File: src/rtl/fm_ult_ser.sv
// Buffers wide ULT monitor words in a small FIFO and serialises each one into BEATS
// OUT_W-bit beats, LSB slice first. Optional macro FM_ULT_SER_DROP_CNT_EN: drop-and-count.
module fm_ult_ser #(
    parameter int IN_W       = 256,
    parameter int OUT_W      = 32,
    parameter int FIFO_DEPTH = 4
) (
    input  logic             clk_hs,
    input  logic             rst_hs,
    input  logic [IN_W-1:0]  in_data,
    input  logic             in_valid,
    output logic             in_ready,
    input  logic             freeze,
    output logic [OUT_W-1:0] out_data,
    output logic             out_valid,
    output logic             out_first,
    output logic             out_last,
    output logic [15:0]      drop_cnt
);
    localparam int BEATS  = IN_W / OUT_W;
    localparam int BEAT_W = (BEATS > 1) ? $clog2(BEATS) : 1;
    localparam int PTR_W  = (FIFO_DEPTH > 1) ? $clog2(FIFO_DEPTH) : 1;
    localparam int CNT_W  = $clog2(FIFO_DEPTH + 1);
    localparam logic [BEAT_W-1:0] LAST_BEAT = BEAT_W'(BEATS - 1);
    localparam logic [CNT_W-1:0]  FULL_CNT  = CNT_W'(FIFO_DEPTH);

    localparam logic [0:0] ST_IDLE  = 1'b0;
    localparam logic [0:0] ST_SHIFT = 1'b1;

    logic [1:0]        rst_sync_q, rst_sync_d;
    logic [0:0]        state_q, state_d;
    logic [BEAT_W-1:0] beat_q, beat_d, beat_inc;
    logic [IN_W-1:0]   shreg_q, shreg_d;
    logic [PTR_W-1:0]  wr_ptr_q, wr_ptr_d, rd_ptr_q, rd_ptr_d;
    logic [CNT_W-1:0]  cnt_q, cnt_d;
    logic [OUT_W-1:0]  out_data_q, out_data_d;
    logic              out_valid_q, out_valid_d;
    logic              out_first_q, out_first_d;
    logic              out_last_q, out_last_d;
    logic [15:0]       drop_cnt_q, drop_cnt_d;
    logic [IN_W-1:0]   mem_q [FIFO_DEPTH];
    logic [IN_W-1:0]   head;
    logic              run, fifo_full, fifo_empty, push, pop, drop;

    // Internal enable only rises two edges after rst_hs is released.
    assign rst_sync_d = {rst_sync_q[0], 1'b1};
    assign run        = rst_sync_q[1];
    assign fifo_full  = (cnt_q == FULL_CNT);
    assign fifo_empty = (cnt_q == '0);
    assign head       = mem_q[rd_ptr_q];
    assign beat_inc   = beat_q + 1'b1;

`ifdef FM_ULT_SER_DROP_CNT_EN
    // A full FIFO discards the word even when a pop frees a slot on the same edge.
    assign in_ready = run;
    assign push     = in_valid & run & ~fifo_full;
    assign drop     = in_valid & run & fifo_full;
`else
    assign in_ready = run & ~fifo_full;
    assign push     = in_valid & in_ready;
    assign drop     = 1'b0;
`endif

    always_comb begin
        state_d     = state_q;
        beat_d      = beat_q;
        shreg_d     = shreg_q;
        out_data_d  = '0;
        out_valid_d = 1'b0;
        out_first_d = 1'b0;
        out_last_d  = 1'b0;
        pop         = 1'b0;
        if (run) begin
            if (state_q == ST_SHIFT && beat_q != LAST_BEAT) begin
                beat_d      = beat_inc;
                out_valid_d = 1'b1;
                out_data_d  = shreg_q[OUT_W-1:0];
                shreg_d     = shreg_q >> OUT_W;
                out_last_d  = (beat_inc == LAST_BEAT);
            end else if (!fifo_empty && !freeze) begin
                // Pop on the last beat too, so the next word follows without a bubble.
                pop         = 1'b1;
                state_d     = ST_SHIFT;
                beat_d      = '0;
                out_valid_d = 1'b1;
                out_data_d  = head[OUT_W-1:0];
                shreg_d     = head >> OUT_W;
                out_first_d = 1'b1;
                out_last_d  = (BEATS == 1);
            end else begin
                state_d = ST_IDLE;
                beat_d  = '0;
            end
        end
    end

    always_comb begin
        wr_ptr_d = wr_ptr_q + PTR_W'(push);
        rd_ptr_d = rd_ptr_q + PTR_W'(pop);
        cnt_d    = cnt_q;
        case ({push, pop})
            2'b10:   cnt_d = cnt_q + 1'b1;
            2'b01:   cnt_d = cnt_q - 1'b1;
            default: cnt_d = cnt_q;
        endcase
        drop_cnt_d = drop_cnt_q;
        if (drop && drop_cnt_q != 16'hFFFF) drop_cnt_d = drop_cnt_q + 16'd1;
    end

    always_ff @(posedge clk_hs or negedge rst_hs) begin
        if (!rst_hs) begin
            rst_sync_q  <= '0;
            state_q     <= ST_IDLE;
            beat_q      <= '0;
            shreg_q     <= '0;
            wr_ptr_q    <= '0;
            rd_ptr_q    <= '0;
            cnt_q       <= '0;
            out_data_q  <= '0;
            out_valid_q <= 1'b0;
            out_first_q <= 1'b0;
            out_last_q  <= 1'b0;
            drop_cnt_q  <= '0;
        end else begin
            rst_sync_q  <= rst_sync_d;
            state_q     <= state_d;
            beat_q      <= beat_d;
            shreg_q     <= shreg_d;
            wr_ptr_q    <= wr_ptr_d;
            rd_ptr_q    <= rd_ptr_d;
            cnt_q       <= cnt_d;
            out_data_q  <= out_data_d;
            out_valid_q <= out_valid_d;
            out_first_q <= out_first_d;
            out_last_q  <= out_last_d;
            drop_cnt_q  <= drop_cnt_d;
        end
    end

    always_ff @(posedge clk_hs) begin
        if (push) mem_q[wr_ptr_q] <= in_data;
    end

    assign out_data  = out_data_q;
    assign out_valid = out_valid_q;
    assign out_first = out_first_q;
    assign out_last  = out_last_q;
    assign drop_cnt  = drop_cnt_q;
endmodule

File: config.mk
export PLATFORM = ihp-sg13g2
export DESIGN_NAME = fm_ult_ser
export DESIGN_NICKNAME = d
export VERILOG_FILES = /design/src/rtl/fm_ult_ser.sv
export SDC_FILE = /design/constraint.sdc
export NUM_CORES = 1
export LEC_CHECK = 0
export ABC_AREA = 1
export BUFFER_PORTS_ARGS = -buffer_cell sg13g2_buf_1
export CORE_MARGIN = 24
export CORE_UTILIZATION = 45
export DETAILED_ROUTE_END_ITERATION = 8
export PLACE_DENSITY = 0.75
export SETUP_SLACK_MARGIN = 0.3
export SYNTH_ARGS = -nofsm -noshare
export SYNTH_HDL_FRONTEND = slang
export SYNTH_SLANG_ARGS = --single-unit
File: constraint.sdc
create_clock -name clk_hs -period 3.3 [get_ports clk_hs]
set_input_delay 0.33 -clock clk_hs [delete_from_list [all_inputs] [get_ports clk_hs]]
set_output_delay 0.33 -clock clk_hs [all_outputs]
set_load 0.02 [all_outputs]
File: ihp-sg13g2_excerpts/config.mk
# Some lines of ihp-sg13g2/config.mk
# The design's config.mk overrides what is set with ?=.
export DONT_USE_CELLS += \
sg13g2_lgcp_1 \
sg13g2_sighold \
sg13g2_slgcp_1 \
sg13g2_dfrbp_2
export MIN_ROUTING_LAYER    ?= Metal2
export MAX_ROUTING_LAYER    ?= Metal5
File: ihp-sg13g2_excerpts/tech.lef
# Some lines of ihp-sg13g2/lef/sg13g2_tech.lef
LAYER Metal2
  TYPE ROUTING ;
  DIRECTION VERTICAL ;
  PITCH 0.48 ;
  WIDTH 0.20 ;
END Metal2
LAYER Metal3
  TYPE ROUTING ;
  DIRECTION HORIZONTAL ;
  PITCH 0.42 ;
  WIDTH 0.20 ;
END Metal3
LAYER Metal4
  TYPE ROUTING ;
  DIRECTION VERTICAL ;
  PITCH 0.48 ;
  WIDTH 0.20 ;
END Metal4
LAYER Metal5
  TYPE ROUTING ;
  DIRECTION HORIZONTAL ;
  PITCH 0.42 ;
  WIDTH 0.20 ;
END Metal5
# Some lines of ihp-sg13g2/lef/sg13g2_stdcell.lef
SITE CoreSite
  CLASS CORE ;
  SIZE 0.48 BY 3.78 ;
END CoreSite
File: ihp-sg13g2_excerpts/setRC.tcl
# Some lines of ihp-sg13g2/setRC.tcl
# Resistance in kohm and capacitance in pF, per um of wire. Final timing uses extracted values instead.
set_layer_rc -layer Metal2 -resistance 2.53519E-03 -capacitance 1.69121E-04
set_layer_rc -layer Metal3 -resistance 1.54329E-03 -capacitance 1.82832E-04
set_layer_rc -layer Metal4 -resistance 6.31424E-04 -capacitance 1.66454E-04
set_layer_rc -layer Metal5 -resistance 6.84051E-04 -capacitance 8.57431E-05
set_wire_rc -signal -resistance 2.07259E-03 -capacitance 1.73072E-04
set_wire_rc -clock -resistance 2.48603E-03 -capacitance 1.44812E-04
File: ihp-sg13g2_excerpts/cells.lib
/* Parts of the Liberty data used for synthesis and timing (excerpt, values as in the source).
   Cells: for some kinds of gate, the type with the most instances after synthesis of run 1. Some
   cells of the worst setup path after layout of run 1 are included. Some of that path's arcs have
   their delay table, in full. Of an arc's conditions, only those that set its delay on the path are
   kept. Everything else is left out. */
/* ihp-sg13g2/lib/sg13g2_stdcell_typ_1p20V_25C.lib */
library (sg13g2_stdcell_typ_1p20V_25C) {
  delay_model : table_lookup;
  capacitive_load_unit (1,pf);
  leakage_power_unit : "1pW";
  time_unit : "1ns";
  voltage_unit : "1V";
  nom_temperature : 25;
  nom_voltage : 1.2;
  operating_conditions (sg13g2_stdcell_typ_1p20V_25C) {
    process : 1;
    temperature : 25;
    voltage : 1.2;
  }
  lu_table_template (TIMING_DELAY_7x7ds1) {
    variable_1 : input_net_transition;
    variable_2 : total_output_net_capacitance;
  }
  cell (sg13g2_a21oi_1) {
    area : 9.072;
    cell_leakage_power : 114.477;
    pin (Y) {
      direction : "output";
      function : "!((A1*A2)+B1)";
      timing () {
        related_pin : "A1";
        timing_sense : negative_unate;
        timing_type : combinational;
        cell_fall (TIMING_DELAY_7x7ds1) {
          index_1 ("0.0186, 0.0966, 0.174, 0.3294, 0.6408, 1.263, 2.5074");
          index_2 ("0.001, 0.0234, 0.039, 0.0648, 0.108, 0.18, 0.3");
          values ( \
            "0.0394872, 0.134277, 0.198303, 0.303911, 0.480465, 0.77393, 1.26324", \
            "0.0686326, 0.176287, 0.240891, 0.346468, 0.522885, 0.816986, 1.30587", \
            "0.0868663, 0.213236, 0.281434, 0.38842, 0.564757, 0.85844, 1.34795", \
            "0.112125, 0.271752, 0.351187, 0.467424, 0.647851, 0.941855, 1.43065", \
            "0.147382, 0.359059, 0.459309, 0.598676, 0.801644, 1.10879, 1.59943", \
            "0.194549, 0.483526, 0.615471, 0.796653, 1.04631, 1.40214, 1.92879", \
            "0.256659, 0.649864, 0.832757, 1.07519, 1.40579, 1.85542, 2.48437" \
          );
        }
      }
    }
    pin (A1) {
      direction : "input";
      capacitance : 0.00301392;
    }
    pin (A2) {
      direction : "input";
      capacitance : 0.00304949;
    }
    pin (B1) {
      direction : "input";
      capacitance : 0.00287829;
    }
  }
  cell (sg13g2_dfrbpq_1) {
    area : 48.9888;
    cell_leakage_power : 510.516;
    pin (Q) {
      direction : "output";
      function : "IQ";
      timing () {
        related_pin : "CLK";
        timing_sense : non_unate;
        timing_type : rising_edge;
        cell_rise (TIMING_DELAY_7x7ds1) {
          index_1 ("0.0186, 0.0966, 0.174, 0.3294, 0.6408, 1.263, 2.5074");
          index_2 ("0.001, 0.0234, 0.039, 0.0648, 0.108, 0.18, 0.3");
          values ( \
            "0.156312, 0.221556, 0.264872, 0.336742, 0.456284, 0.655461, 0.98727", \
            "0.193883, 0.259702, 0.303134, 0.374646, 0.494267, 0.693571, 1.02603", \
            "0.219552, 0.28525, 0.328671, 0.400172, 0.519756, 0.718981, 1.05283", \
            "0.258003, 0.323679, 0.367198, 0.438686, 0.558207, 0.75734, 1.0894", \
            "0.313349, 0.378983, 0.422406, 0.494019, 0.613563, 0.812697, 1.14462", \
            "0.389671, 0.455303, 0.498808, 0.570266, 0.689911, 0.889149, 1.22102", \
            "0.492522, 0.55849, 0.601935, 0.673454, 0.793027, 0.992345, 1.32417" \
          );
        }
      }
    }
    pin (CLK) {
      direction : "input";
      capacitance : 0.00276968;
    }
    pin (D) {
      direction : "input";
      capacitance : 0.00141962;
    }
    pin (RESET_B) {
      direction : "input";
      capacitance : 0.00508666;
    }
    ff (IQ,IQN) {
      clear : "RESET_B'";
      clocked_on : "CLK";
      next_state : "D";
    }
  }
  cell (sg13g2_nand2_1) {
    area : 7.2576;
    cell_leakage_power : 81.2456;
    pin (Y) {
      direction : "output";
      function : "!(A*B)";
    }
    pin (A) {
      direction : "input";
      capacitance : 0.00288593;
    }
    pin (B) {
      direction : "input";
      capacitance : 0.00297812;
    }
  }
  cell (sg13g2_o21ai_1) {
    area : 9.072;
    cell_leakage_power : 126.64;
    pin (Y) {
      direction : "output";
      function : "!((A1+A2)*B1)";
      timing () {
        related_pin : "B1";
        timing_sense : negative_unate;
        timing_type : combinational;
        when : "(!A1 * A2)";
        cell_rise (TIMING_DELAY_7x7ds1) {
          index_1 ("0.0186, 0.0966, 0.174, 0.3294, 0.6408, 1.263, 2.5074");
          index_2 ("0.001, 0.0234, 0.039, 0.0648, 0.108, 0.18, 0.3");
          values ( \
            "0.0262113, 0.103863, 0.156151, 0.242507, 0.386914, 0.627693, 1.0289", \
            "0.049992, 0.147256, 0.200681, 0.287231, 0.43188, 0.672791, 1.0747", \
            "0.0625123, 0.18345, 0.241251, 0.329751, 0.474512, 0.715363, 1.11694", \
            "0.0802571, 0.241576, 0.311932, 0.411152, 0.56194, 0.803997, 1.20556", \
            "0.103777, 0.328262, 0.421662, 0.547293, 0.722422, 0.979961, 1.38616", \
            "0.13537, 0.446501, 0.576663, 0.744918, 0.972709, 1.28196, 1.72688", \
            "0.176977, 0.604649, 0.788552, 1.02673, 1.33513, 1.7471, 2.29607" \
          );
        }
      }
    }
    pin (A1) {
      direction : "input";
      capacitance : 0.00337155;
    }
    pin (A2) {
      direction : "input";
      capacitance : 0.0033406;
    }
    pin (B1) {
      direction : "input";
      capacitance : 0.00320963;
    }
  }
}
== Word level (Yosys, flattened, before mapping) ==
Memory sizes are Yosys's and may differ from the RTL's.
Index checks and enable logic that the tools add are counted.

* Register bits after elaboration: 304
* Memory bits (writable): 1024
* Input bits: 260
* Output and inout port bits: 52
* Logic and storage cells: 51
* Memories: 1

* $add $sub $neg: 5
* Equality and inequality tests: 5
* Mux-type cells: 16
* Bitwise logic cells: 4
* Reductions and logical operators: 9

{| class="wikitable"
|+ Memories
! name !! depth !! width !! read ports !! clocked after memory_dff !! wr ports !! line !! RTL
|-
| mem_q || 4 || 256 || 1 || 0 || 1 || 41 || <nowiki>logic [IN_W-1:0] mem_q [FIFO_DEPTH];</nowiki>
|}

{| class="wikitable"
|+ Operators by type and width
! cell !! number
|-
| $mux 256 || 2
|-
| $mux 32 || 3
|-
| $mux 1 || 9
|-
| $add 3x1->3 const B || 2
|-
| $eq 3x3->1 const B || 2
|-
| $pmux 3 s2 || 1
|-
| $add 2x1->2 || 2
|-
| $reduce_and 2->1 || 2
|-
| $reduce_bool 2->1 || 2
|-
| $logic_not 3->1 || 1
|-
| $mux 3 || 1
|-
| $ne 3x3->1 const B || 1
|-
| $sub 3x1->3 const B || 1
|-
| $and 1x1->1 || 2
|-
| $eq 2x1->1 const B || 1
|-
| $eq 2x2->1 const B || 1
|-
| $logic_and 1x1->1 || 2
|-
| $logic_not 1->1 || 2
|-
| $not 1->1 || 2
|}

== Logic depth before layout (Yosys ltp) ==
Gate-level depths: netlist of run 1.

* Depth after elaboration: 8
* Mapped depth: 14
* Gate-level depth less buffers: 9

== Least setup slack after synthesis of run 1 ==
OpenSTA, ideal clock, no wires.

* Path kind: input-to-reg
* From: input in_valid
* To: memory mem_q[1][185]
* Library setup time: 0.126 ns
* Data arrival time: 1.079 ns
* Required time: 3.174 ns
* Setup slack: 2.094 ns
* Stages: 10
* Path buffers: 5
* Cells stage by stage: nor2b_2 -> buf_8 -> inv_8 -> nor2_2 -> nand2_2 -> buf_4 -> buf_16 -> buf_16 -> buf_16 -> o21ai_1

* Longest elaborated chain between the ends: 3

{| class="wikitable"
|+ RTL lines
! element !! line !! RTL
|-
| from (decl) || 11 || <nowiki>input logic in_valid,</nowiki>
|-
| $and 1x1->1 || 60 || <nowiki>assign push = in_valid & in_ready;</nowiki>
|-
| $mux 1 || 141 || <nowiki>if (push) mem_q[wr_ptr_q] <= in_data;</nowiki>
|-
| $mux 1 (implied by the code) || 141 ||
|-
| to (decl) || 41 ||
|}

Every way passes these cells.

== Worst setup path after layout of run 1 ==
* From: register rd_ptr_q[0]
* To: register shreg_q[62]

* Longest elaborated chain between the ends: 3

{| class="wikitable"
|+ RTL lines
! element !! line !! RTL
|-
| from (decl) || 34 || <nowiki>logic [PTR_W-1:0] wr_ptr_q, wr_ptr_d, rd_ptr_q, rd_ptr_d;</nowiki>
|-
| from (signal assigned) || 130 || <nowiki>rd_ptr_q <= rd_ptr_d;</nowiki>
|-
| $mem_v2 4x256 || n/a ||
|-
| $mux 256 || 80 || <nowiki>end else if (!fifo_empty && !freeze) begin</nowiki>
|-
| $mux 256 || 74 || <nowiki>if (state_q == ST_SHIFT && beat_q != LAST_BEAT) begin</nowiki>
|-
| to (signal assigned) || 128 || <nowiki>shreg_q <= shreg_d;</nowiki>
|-
| to (decl) || 33 || <nowiki>logic [IN_W-1:0] shreg_q, shreg_d;</nowiki>
|}

Every way passes these cells. The select of a mux whose other input is x is not followed.
A chain may end at the register's enable or synchronous reset.

== The excerpt's cells in the synthesized netlist of run 1 ==
{| class="wikitable"
|+ Cells by type
! library cell !! number !! area of all instances (um^2)
|-
| nand2_1 || 1615 || 11721.0
|-
| dfrbpq_1 || 1296 || 63489.5
|-
| o21ai_1 || 1282 || 11630.3
|-
| a21oi_1 || 546 || 4953.3
|-
| types not in the excerpt (23) || 1901 || 21354.8
|-
| all cells || 6640 || 113149.0
|}

== Worst setup path after layout of run 1, arc by arc ==
With extracted wires. A load is pins plus wire; the timer also models wire resistance, so a delay can differ from the table's value at that load.

* Path kind: reg-to-reg
* Launch clock arrival: 0.4441 ns

{| class="wikitable"
|+ Arcs
! library cell !! timing arc !! transitions !! input wire delay (ns) !! slew at the input (ns) !! fanout !! load capacitance (pF) !! cell delay (ns) !! arrival at the output (ns)
|-
| dfrbpq_1 || CLK to Q || rise to rise || 0.0000 || 0.0244 || 8 || 0.0827 || 0.3878 || 0.8319
|-
| buf_1 || A to X || rise to rise || 0.0009 || 0.3374 || 8 || 0.0583 || 0.2989 || 1.1316
|-
| buf_1 || A to X || rise to rise || 0.0033 || 0.2426 || 7 || 0.0345 || 0.2155 || 1.3505
|-
| buf_1 || A to X || rise to rise || 0.0002 || 0.1471 || 8 || 0.0385 || 0.2053 || 1.5560
|-
| buf_1 || A to X || rise to rise || 0.0007 || 0.1626 || 6 || 0.0247 || 0.1712 || 1.7278
|-
| buf_1 || A to X || rise to rise || 0.0002 || 0.1076 || 6 || 0.0254 || 0.1575 || 1.8855
|-
| buf_1 || A to X || rise to rise || 0.0005 || 0.1098 || 6 || 0.0243 || 0.1553 || 2.0413
|-
| buf_1 || A to X || rise to rise || 0.0001 || 0.1054 || 8 || 0.0321 || 0.1759 || 2.2173
|-
| a21oi_1 || A1 to Y || rise to fall || 0.0004 || 0.1368 || 1 || 0.0040 || 0.0940 || 2.3117
|-
| o21ai_1 || B1 to Y || fall to rise || 0.0000 || 0.0629 || 1 || 0.0038 || 0.0507 || 2.3624
|-
| nand3_1 || A to Y || rise to fall || 0.0000 || 0.0787 || 1 || 0.0144 || 0.1501 || 2.5125
|-
| a21oi_1 || A2 to Y || fall to rise || 0.0003 || 0.1526 || 1 || 0.0020 || 0.1022 || 2.6150
|}

* Data arrival time: 2.6150 ns
* Required time: 3.6082 ns
* Setup slack: 0.9932 ns

==> flow_metrics.py, run 1 <==
metrics = {
    "status": {
        "status": "finished with violations",
        "violations": "fanout limit",
    },
    "timing": {
        "rsz0062_at_grt": "false",
        "fin_hold_ws_ps": 130,
        "setup-tns-final_ps": 0,
        "drv_fanout": 1,
        "max_freq_ghz": 0.433,
        "setup_slack_ps": 993,
        "report.final.slew_viol_count": 0,
        "finClkSkew_ps": 29.3,
        "setup_viol": 0,
        "finalHoldViolCount": 0,
        "slew_headroom_pct": 82.6,
        "period_minus_slack_ps": 2310,
        "min_period_over_period_pct": 69.9,
        "worst_pin_slew_ps": 438,
    },
    "die": {
        "rows": 132,
        "tap_cells": 0,
        "core_mm2": 0.250,
        "fp.dieArea_mm2": 0.302,
        "initial_core_util_pct": 45.3,
        "die_h_um": 549,
        "die_w_um": 549,
        "io_pins": 312,
    },
    "drt": {
        "drt-initial-drc-count": 2920,
        "dr_wl_metal4_um": 9420,
        "dr.pass1.iters": 5,
        "dr_total_vias": 49693,
        "drc": 0,
        "wl_metal2_um": 123000,
        "wire_per_inst_um": 28.2,
        "wirelength_um": 239000,
        "wl_metal3_um": 107000,
        "routed_via_density": 5.86,
        "ant_nets": 0,
    },
    "grt": {
        "grt_start_max_net_pins": 17,
        "antenna_found_initial": 0,
        "gr-usage-all-layers_pct": 9.94,
        "grt_pass1_wl_um": 358000,
        "grt_pass1_vias": 49552,
        "grt-ovfl-total": 0,
    },
    "cts": {
        "path_clk_slew_ps": 30,
        "cts_resized": 0,
        "clkSinkCount": 1296,
        "cts_buffers": 211,
        "clockBufferDepth": 4,
        "cts_tree": "built",
        "clk_latency_ps": 450,
        "htree_levels": 5,
        "clock-root-buffer": "buf_16",
    },
    "layout": {
        "final_nets": 8744,
        "regArea_mm2": 0.0635,
        "multi_input_area_mm2": 0.0365,
        "diodes": 0,
        "finish.utilization_pct": 51.5,
        "areaGrowthSynthToFinish_pct": 13.7,
        "n_fill_cell": 13864,
        "drive_gt1_share_pct": 4.87,
    },
    "yosys": {
        "synth_cell_types": 27,
        "synthFlopType": "dfrbpq_1",
        "synth.top_cell.area_share_pct": 56.1,
        "ys_seq_area_share_pct": 56.1,
        "syn_avg_cell_area_um2": 17.0,
        "synth_area_leader_cell": "dfrbpq_1",
        "synth_warnings": 1,
        "syn_area_mm2": 0.113,
        "synthTopCellsByArea": "dfrbpq_1 (56%), nand2_1 (10%), o21ai_1 (10%), a21oi_1 (4.4%), buf_16 (3.8%)",
        "syn_inst": 6640,
        "ys_seq_elements": 1296,
    },
    "critical_path": {
        "cp-start-kind": "flip-flop",
        "reg2reg_setup_slack_ps": 990,
        "critPathLaunch": "rd_ptr_q[0]",
        "reg2reg_from": "rd_ptr_q[0]",
        "path_class": "flip-flop to flip-flop",
        "timing.rr.end": "shreg_q[62]",
        "worstPathRequired_ps": 3610,
        "path_max_fanout": 8,
        "endpoint_kind": "flip-flop",
        "crit_arrival_ps": 2620,
        "r2r_cells": 11,
    },
    "placement": {
        "hpwl_um": 190000,
        "portBuffers": 295,
        "gp_congestion": 0.511,
        "place_ws_ps": 1010,
    },
    "min_path": {
        "min_from": "in_data[85]",
        "holdPathStages": 3,
        "hp-class": "input pin to flip-flop",
        "hold_path_end": "mem_q[2][85]",
    },
    "power_and_ir_drop": {
        "p_per_area_mw_per_mm2": 495,
        "vdd_drop_max_uv": 13600,
        "p_leak_nw": 8360,
    },
    "run": {
        "cap_violations": 0,
    },
}
[critical path, cell delays in order (launching register included)]
cell and delay (ps):
dfrbpq_1 390, buf_1 300, buf_1 220, buf_1 210
buf_1 170, buf_1 160, buf_1 160, buf_1 180
a21oi_1 90, o21ai_1 50, nand3_1 150, a21oi_1 100
[repair_timing]
item	in CTS	in global routing
endpoints found under the setup margin	0	0
hold buffers	0	25
hold endpoints to repair	0	60
setup buffers	0	0
[synth_stat cells (2+ instances only)]
library cell / n
buf_8: 108
buf_4: 89
nand3_1: 388
a22oi_1: 65
xnor2_1: 4
nand2_1: 1615
dfrbpq_1: 1296
buf_1: 105
a21o_1: 2
nand2_2: 10
buf_16: 95
nor2_2: 3
inv_1: 524
o21ai_1: 1282
nor2_1: 193
a21oi_1: 546
a21oi_2: 160
buf_2: 145
nand2b_1: 2
[cell usage in the layout, fill, tap and decap left out]
cell type and count:
a22oi_1 65, buf_2 19, xnor2_1 4, a21oi_1 546
nor3_1 1, xor2_1 1, tielo 16, nor2b_1 1
inv_8 1, tiehi 1025, nor2b_2 1, nand2b_1 2
a21oi_2 160, o21ai_1 1282, buf_16 213, nor2_2 3
buf_4 5, nand3_1 388, nand2_2 10, inv_1 524
buf_1 1085, nor2_1 193, inv_2 1, dfrbpq_1 1296
dlygate4sd3_1 25, nand2_1 1615, a21o_1 2
[power by group]
part | switching (mW) | internal [mW]
Combinational | 10.3 | 5.00
Sequential | 2.76 | 31.4
Clock | 4.82 | 9.39
Total | 17.8 | 45.8
[kinds of logic (layout without fill, tap and decap cells)]
group	after synthesis	in the layout	share of synthesized area [%]
XOR/XNOR	5	5	0.0641
flip-flops	1296	1296	56.1
AO/OA/AOI/OAI	2055	2055	17.4
buffers and inverters	1068	1873	11.6
other	2	1041	0.0128
AND/OR/NAND/NOR	2214	2214	14.9
[registers in the layout, indices dropped and copies added (netlist names)]
| register | flops |
|---|---|
| mem_q | 1024 |
| shreg_q | 224 |
| out_data | 32 |
| beat_q | 3 |
| cnt_q | 3 |
| rd_ptr_q | 2 |
| rst_sync_q | 2 |
| wr_ptr_q | 2 |
| out_first | 1 |
| out_last | 1 |
| out_valid | 1 |
| state_q | 1 |
[stage by stage]
stage	power, mW	instances	instance area [µm²]
final	63.6	8484	129000
after global routing	66.6	8484	129000
after CTS	63.5	8459	128000
after detailed placement	49.2	8246	119000
after global placement	48.5	8246	119000
after floorplan	44.9	7679	121000
[worst max path at each step]
stage | slack (ps) | to | cells after the start
2_1_floorplan | 2090 | mem_q[1][185] | 10
3_3_place_gp | 1060 | shreg_q[27] | 9
3_5_place_dp | 1010 | out_data[6] | 9
4_1_cts | 990 | shreg_q[22] | 9
5_1_grt | 770 | shreg_q[177] | 9
6_report | 990 | shreg_q[62] | 11
[cell type report]
type	instances	share of cell area, %
Clock buffer	213	7.51
Inverter	526	2.24
Multi-Input combinational cell	4274	28.4
Sequential cell	1296	49.3
Tie cell	1041	5.87
Timing Repair Buffer	1134	6.63
[metal layers]
| layer | global-route usage (%) | vias up | share of wire [%] |
|---|---|---|---|
| Metal1 | - | 25511 | - |
| Metal2 | 24.1 | 22911 | 51 |
| Metal3 | 16.1 | 1263 | 45 |
| Metal4 | 0.330 | 8 | 3.9 |
| Metal5 | 0 | - | 0.050 |
Power figures use the tool's default switching activity.
==> run 2, diff against run 1 <==
--- a/config.mk
+++ b/config.mk
@@ -5,7 +5,7 @@
 export SDC_FILE = /design/constraint.sdc
 export NUM_CORES = 1
 export LEC_CHECK = 0
-export ABC_AREA = 1
+export ABC_AREA = 0
 export BUFFER_PORTS_ARGS = -buffer_cell sg13g2_buf_1
 export CORE_MARGIN = 24
 export CORE_UTILIZATION = 45
==> constraint.sdc (replaced) <==
create_clock -name clk_hs -period 2.2 [get_ports clk_hs]
set_input_delay 0.22 -clock clk_hs [delete_from_list [all_inputs] [get_ports clk_hs]]
set_output_delay 0.22 -clock clk_hs [all_outputs]
set_load 0.02 [all_outputs]
==> run 2 against run 1 <==
Register-to-register slack lost 640 ps; sequential power increased by 53%; the run still ends with fanout limit unresolved; area after synthesis decreased by 6.3%; flip-flop and latch count is the same; sequential share of layout area up 0.36 points; count of clock-buffer cells in the layout unchanged; power rose by 53%.
==> flow_metrics.py, run 2 <==
metrics = {
    "status": {
        "status": "finished with violations",
        "violations": "fanout limit",
    },
    "critical_path": {
        "crit_chain": "nand3_1 -> nor2b_2 -> buf_1 -> buf_1 -> buf_1 -> buf_1 -> a22oi_1 -> inv_1",
        "crit_top_cell": "buf_1",
        "cp-start-kind": "flip-flop",
        "path_class": "flip-flop to flip-flop",
        "crit_arrival_ps": 2170,
        "endpoint_kind": "flip-flop",
        "worstPathRequired_ps": 2530,
        "slowest_stage": "buf_1",
        "cp_slowest_stage_delay_ps": 300,
        "path_max_fanout": 8,
    },
    "timing": {
        "min_period_over_period_pct": 83.7,
        "worst_pin_slew_ps": 421,
        "setup_viol": 0,
        "period_minus_slack_ps": 1840,
        "setup-tns-final_ps": 0,
        "finClkSkew_ps": 47.1,
        "slew_headroom_pct": 83.2,
        "finalHoldViolCount": 0,
        "report.final.slew_viol_count": 0,
        "fin_hold_ws_ps": 157,
        "max_freq_ghz": 0.543,
        "rsz0062_at_grt": "true",
        "drv_fanout": 1,
    },
    "drt": {
        "wire_per_inst_um": 35.4,
        "drc": 0,
        "drt-initial-drc-count": 1633,
        "routed_via_density": 5.99,
        "dr_total_vias": 35095,
        "dr.pass1.iters": 5,
        "wirelength_um": 207000,
        "ant_nets": 0,
    },
    "layout": {
        "diodes": 0,
        "final_common_cell": "dfrbpq_1",
        "areaGrowthSynthToFinish_pct": 20.5,
        "final_cell_mix": "dfrbpq_1 (1296), mux2_1 (1025), tiehi (1025)",
        "drive_gt1_share_pct": 6.01,
        "design_area_mm2": 0.128,
        "top_register": "mem_q",
        "final_nets": 6117,
        "finish.utilization_pct": 54.8,
        "largest_reg_flops": 1024,
        "n_fill_cell": 11326,
    },
    "cts": {
        "cts_tree": "built",
        "htree_levels": 5,
        "clk_latency_ps": 450,
        "cts_buffers": 211,
        "clockBufferDepth": 4,
        "cts_setup_buffers": 0,
        "clock-root-buffer": "buf_16",
        "clkSinkCount": 1296,
        "path_clk_slew_ps": 20,
    },
    "die": {
        "die_h_um": 533,
        "tap_cells": 0,
        "io_pins": 312,
        "die_w_um": 533,
        "core_mm2": 0.233,
        "initial_core_util_pct": 45.5,
        "rows": 127,
        "fp.dieArea_mm2": 0.284,
    },
    "grt": {
        "grt_start_max_net_pins": 17,
        "grt.busiest_layer": "Metal2",
        "globalRoutemetal2Util_pct": 22.2,
        "grt-ovfl-total": 0,
        "metal3_usage_pct": 15.3,
        "antenna_found_initial": 1,
        "grt_pass1_vias": 38650,
        "metal4_usage_pct": 0.0634,
        "gr-usage-all-layers_pct": 9.23,
        "grt_pass1_wl_um": 307000,
    },
    "run": {
        "cap_violations": 0,
    },
    "placement": {
        "hpwl_um": 159000,
        "gp_congestion": 0.525,
        "portBuffers": 295,
        "placed_cell_area_mm2": 0.114,
    },
    "yosys": {
        "ys_seq_elements": 1296,
        "synth_area_leader_cell": "dfrbpq_1",
        "synth_common_cells": "dfrbpq_1 (1296), mux2_1 (1025), inv_1 (260)",
        "synthFlopType": "dfrbpq_1",
        "synth_warnings": 1,
        "synth.top_cell.area_share_pct": 59.9,
        "synth.most_common_cell": "dfrbpq_1",
        "syn_inst": 3840,
        "syn_area_mm2": 0.106,
        "synth_cell_types": 32,
        "ys_seq_area_share_pct": 59.9,
        "syn_avg_cell_area_um2": 27.6,
        "synthTopCellsByArea": "dfrbpq_1 (60%), mux2_1 (18%), mux4_1 (9.2%), buf_8 (3.0%), a22oi_1 (2.7%)",
    },
    "min_path": {
        "hp-class": "input pin to flip-flop",
    },
    "power_and_ir_drop": {
        "vdd_drop_max_uv": 33400,
        "total_power_mw": 97.4,
        "p_per_area_mw_per_mm2": 763,
        "p_leak_nw": 7650,
    },
}
-- run 2: cell types whose count changed in the layout (fill, tap and decap cells not counted), moves of 371 or more --
cell,delta
a21oi_1,-371
buf_1,-374
mux2_1,+1025
nand2_1,-1416
nand3_1,-385
o21ai_1,-1278
-- run 2: stage by stage --
step           std cells  setup slack (ps)
2_1_floorplan       4879              1010
3_3_place_gp        5385               405
3_5_place_dp        5387               327
4_1_cts             5857               340
5_1_grt             5857               298
6_report            5857               358
-- run 2: worst paths after layout --
| kind | from | end | slack, ps | depth (start not counted) |
|---|---|---|---|---|
| min in group asynchronous | rst_hs | shreg_q[12] | 410 | 2 |
| max in group asynchronous | rst_hs | out_data[22] | 1130 | 5 |
| worst min-delay path | in_valid | wr_ptr_q[1] | 160 | 5 |
| worst max-delay path | beat_q[0] | out_data[29] | 360 | 8 |
| worst max register to register | beat_q[0] | out_data[29] | 360 | 8 |
| worst min register to register | rst_sync_q[0] | rst_sync_q[1] | 190 | 0 |
-- run 2: per-layer routing --
layer	vias to the layer above	wire, µm
Metal1	18228	-
Metal2	16438	109000
Metal3	427	95000
Metal4	2	2960
Metal5	-	14
-- run 2: worst max-delay path: cells and delay by family, from the launching register on --
family / cells / cell delay, ps
and+or+nand+nor: 2 / 310
AOI/OAI and AO/OA: 1 / 130
DFF: 1 / 220
buffers and inverters: 5 / 1080
-- run 2: area by class of cell --
class | count | area [µm²] | area share, %
tie | 1041 | 7560 | 5.92
clock buffer | 213 | 9660 | 7.56
sequential | 1296 | 63500 | 49.7
inverter | 260 | 1420 | 1.11
multi-input combinational | 1969 | 34900 | 27.3
timing repair buffer | 1078 | 10700 | 8.39
-- run 2: power by group --
group	internal, mW	switching, mW
clock	14.1	7.16
combinational	13.4	10.3
sequential	47.9	4.53
-- run 2: kinds of logic after synthesis --
kind of cell              after synthesis  share of synthesized area, %
xor gates and xnor gates                7                        0.0959
AOI/OAI and AO/OA                     462                          4.51
DFF                                  1296                          59.9
buffers and inverters                 573                          7.17
and+or+nand+nor                       219                          1.55
muxes                                1281                          26.8
other                                   2                        0.0137
-- run 2: what timing repair did --
item,in CTS,in global routing
hold buffers,257,0
endpoints found under the hold margin,1025,0
setup endpoints to repair,0,16
resized for setup,0,2
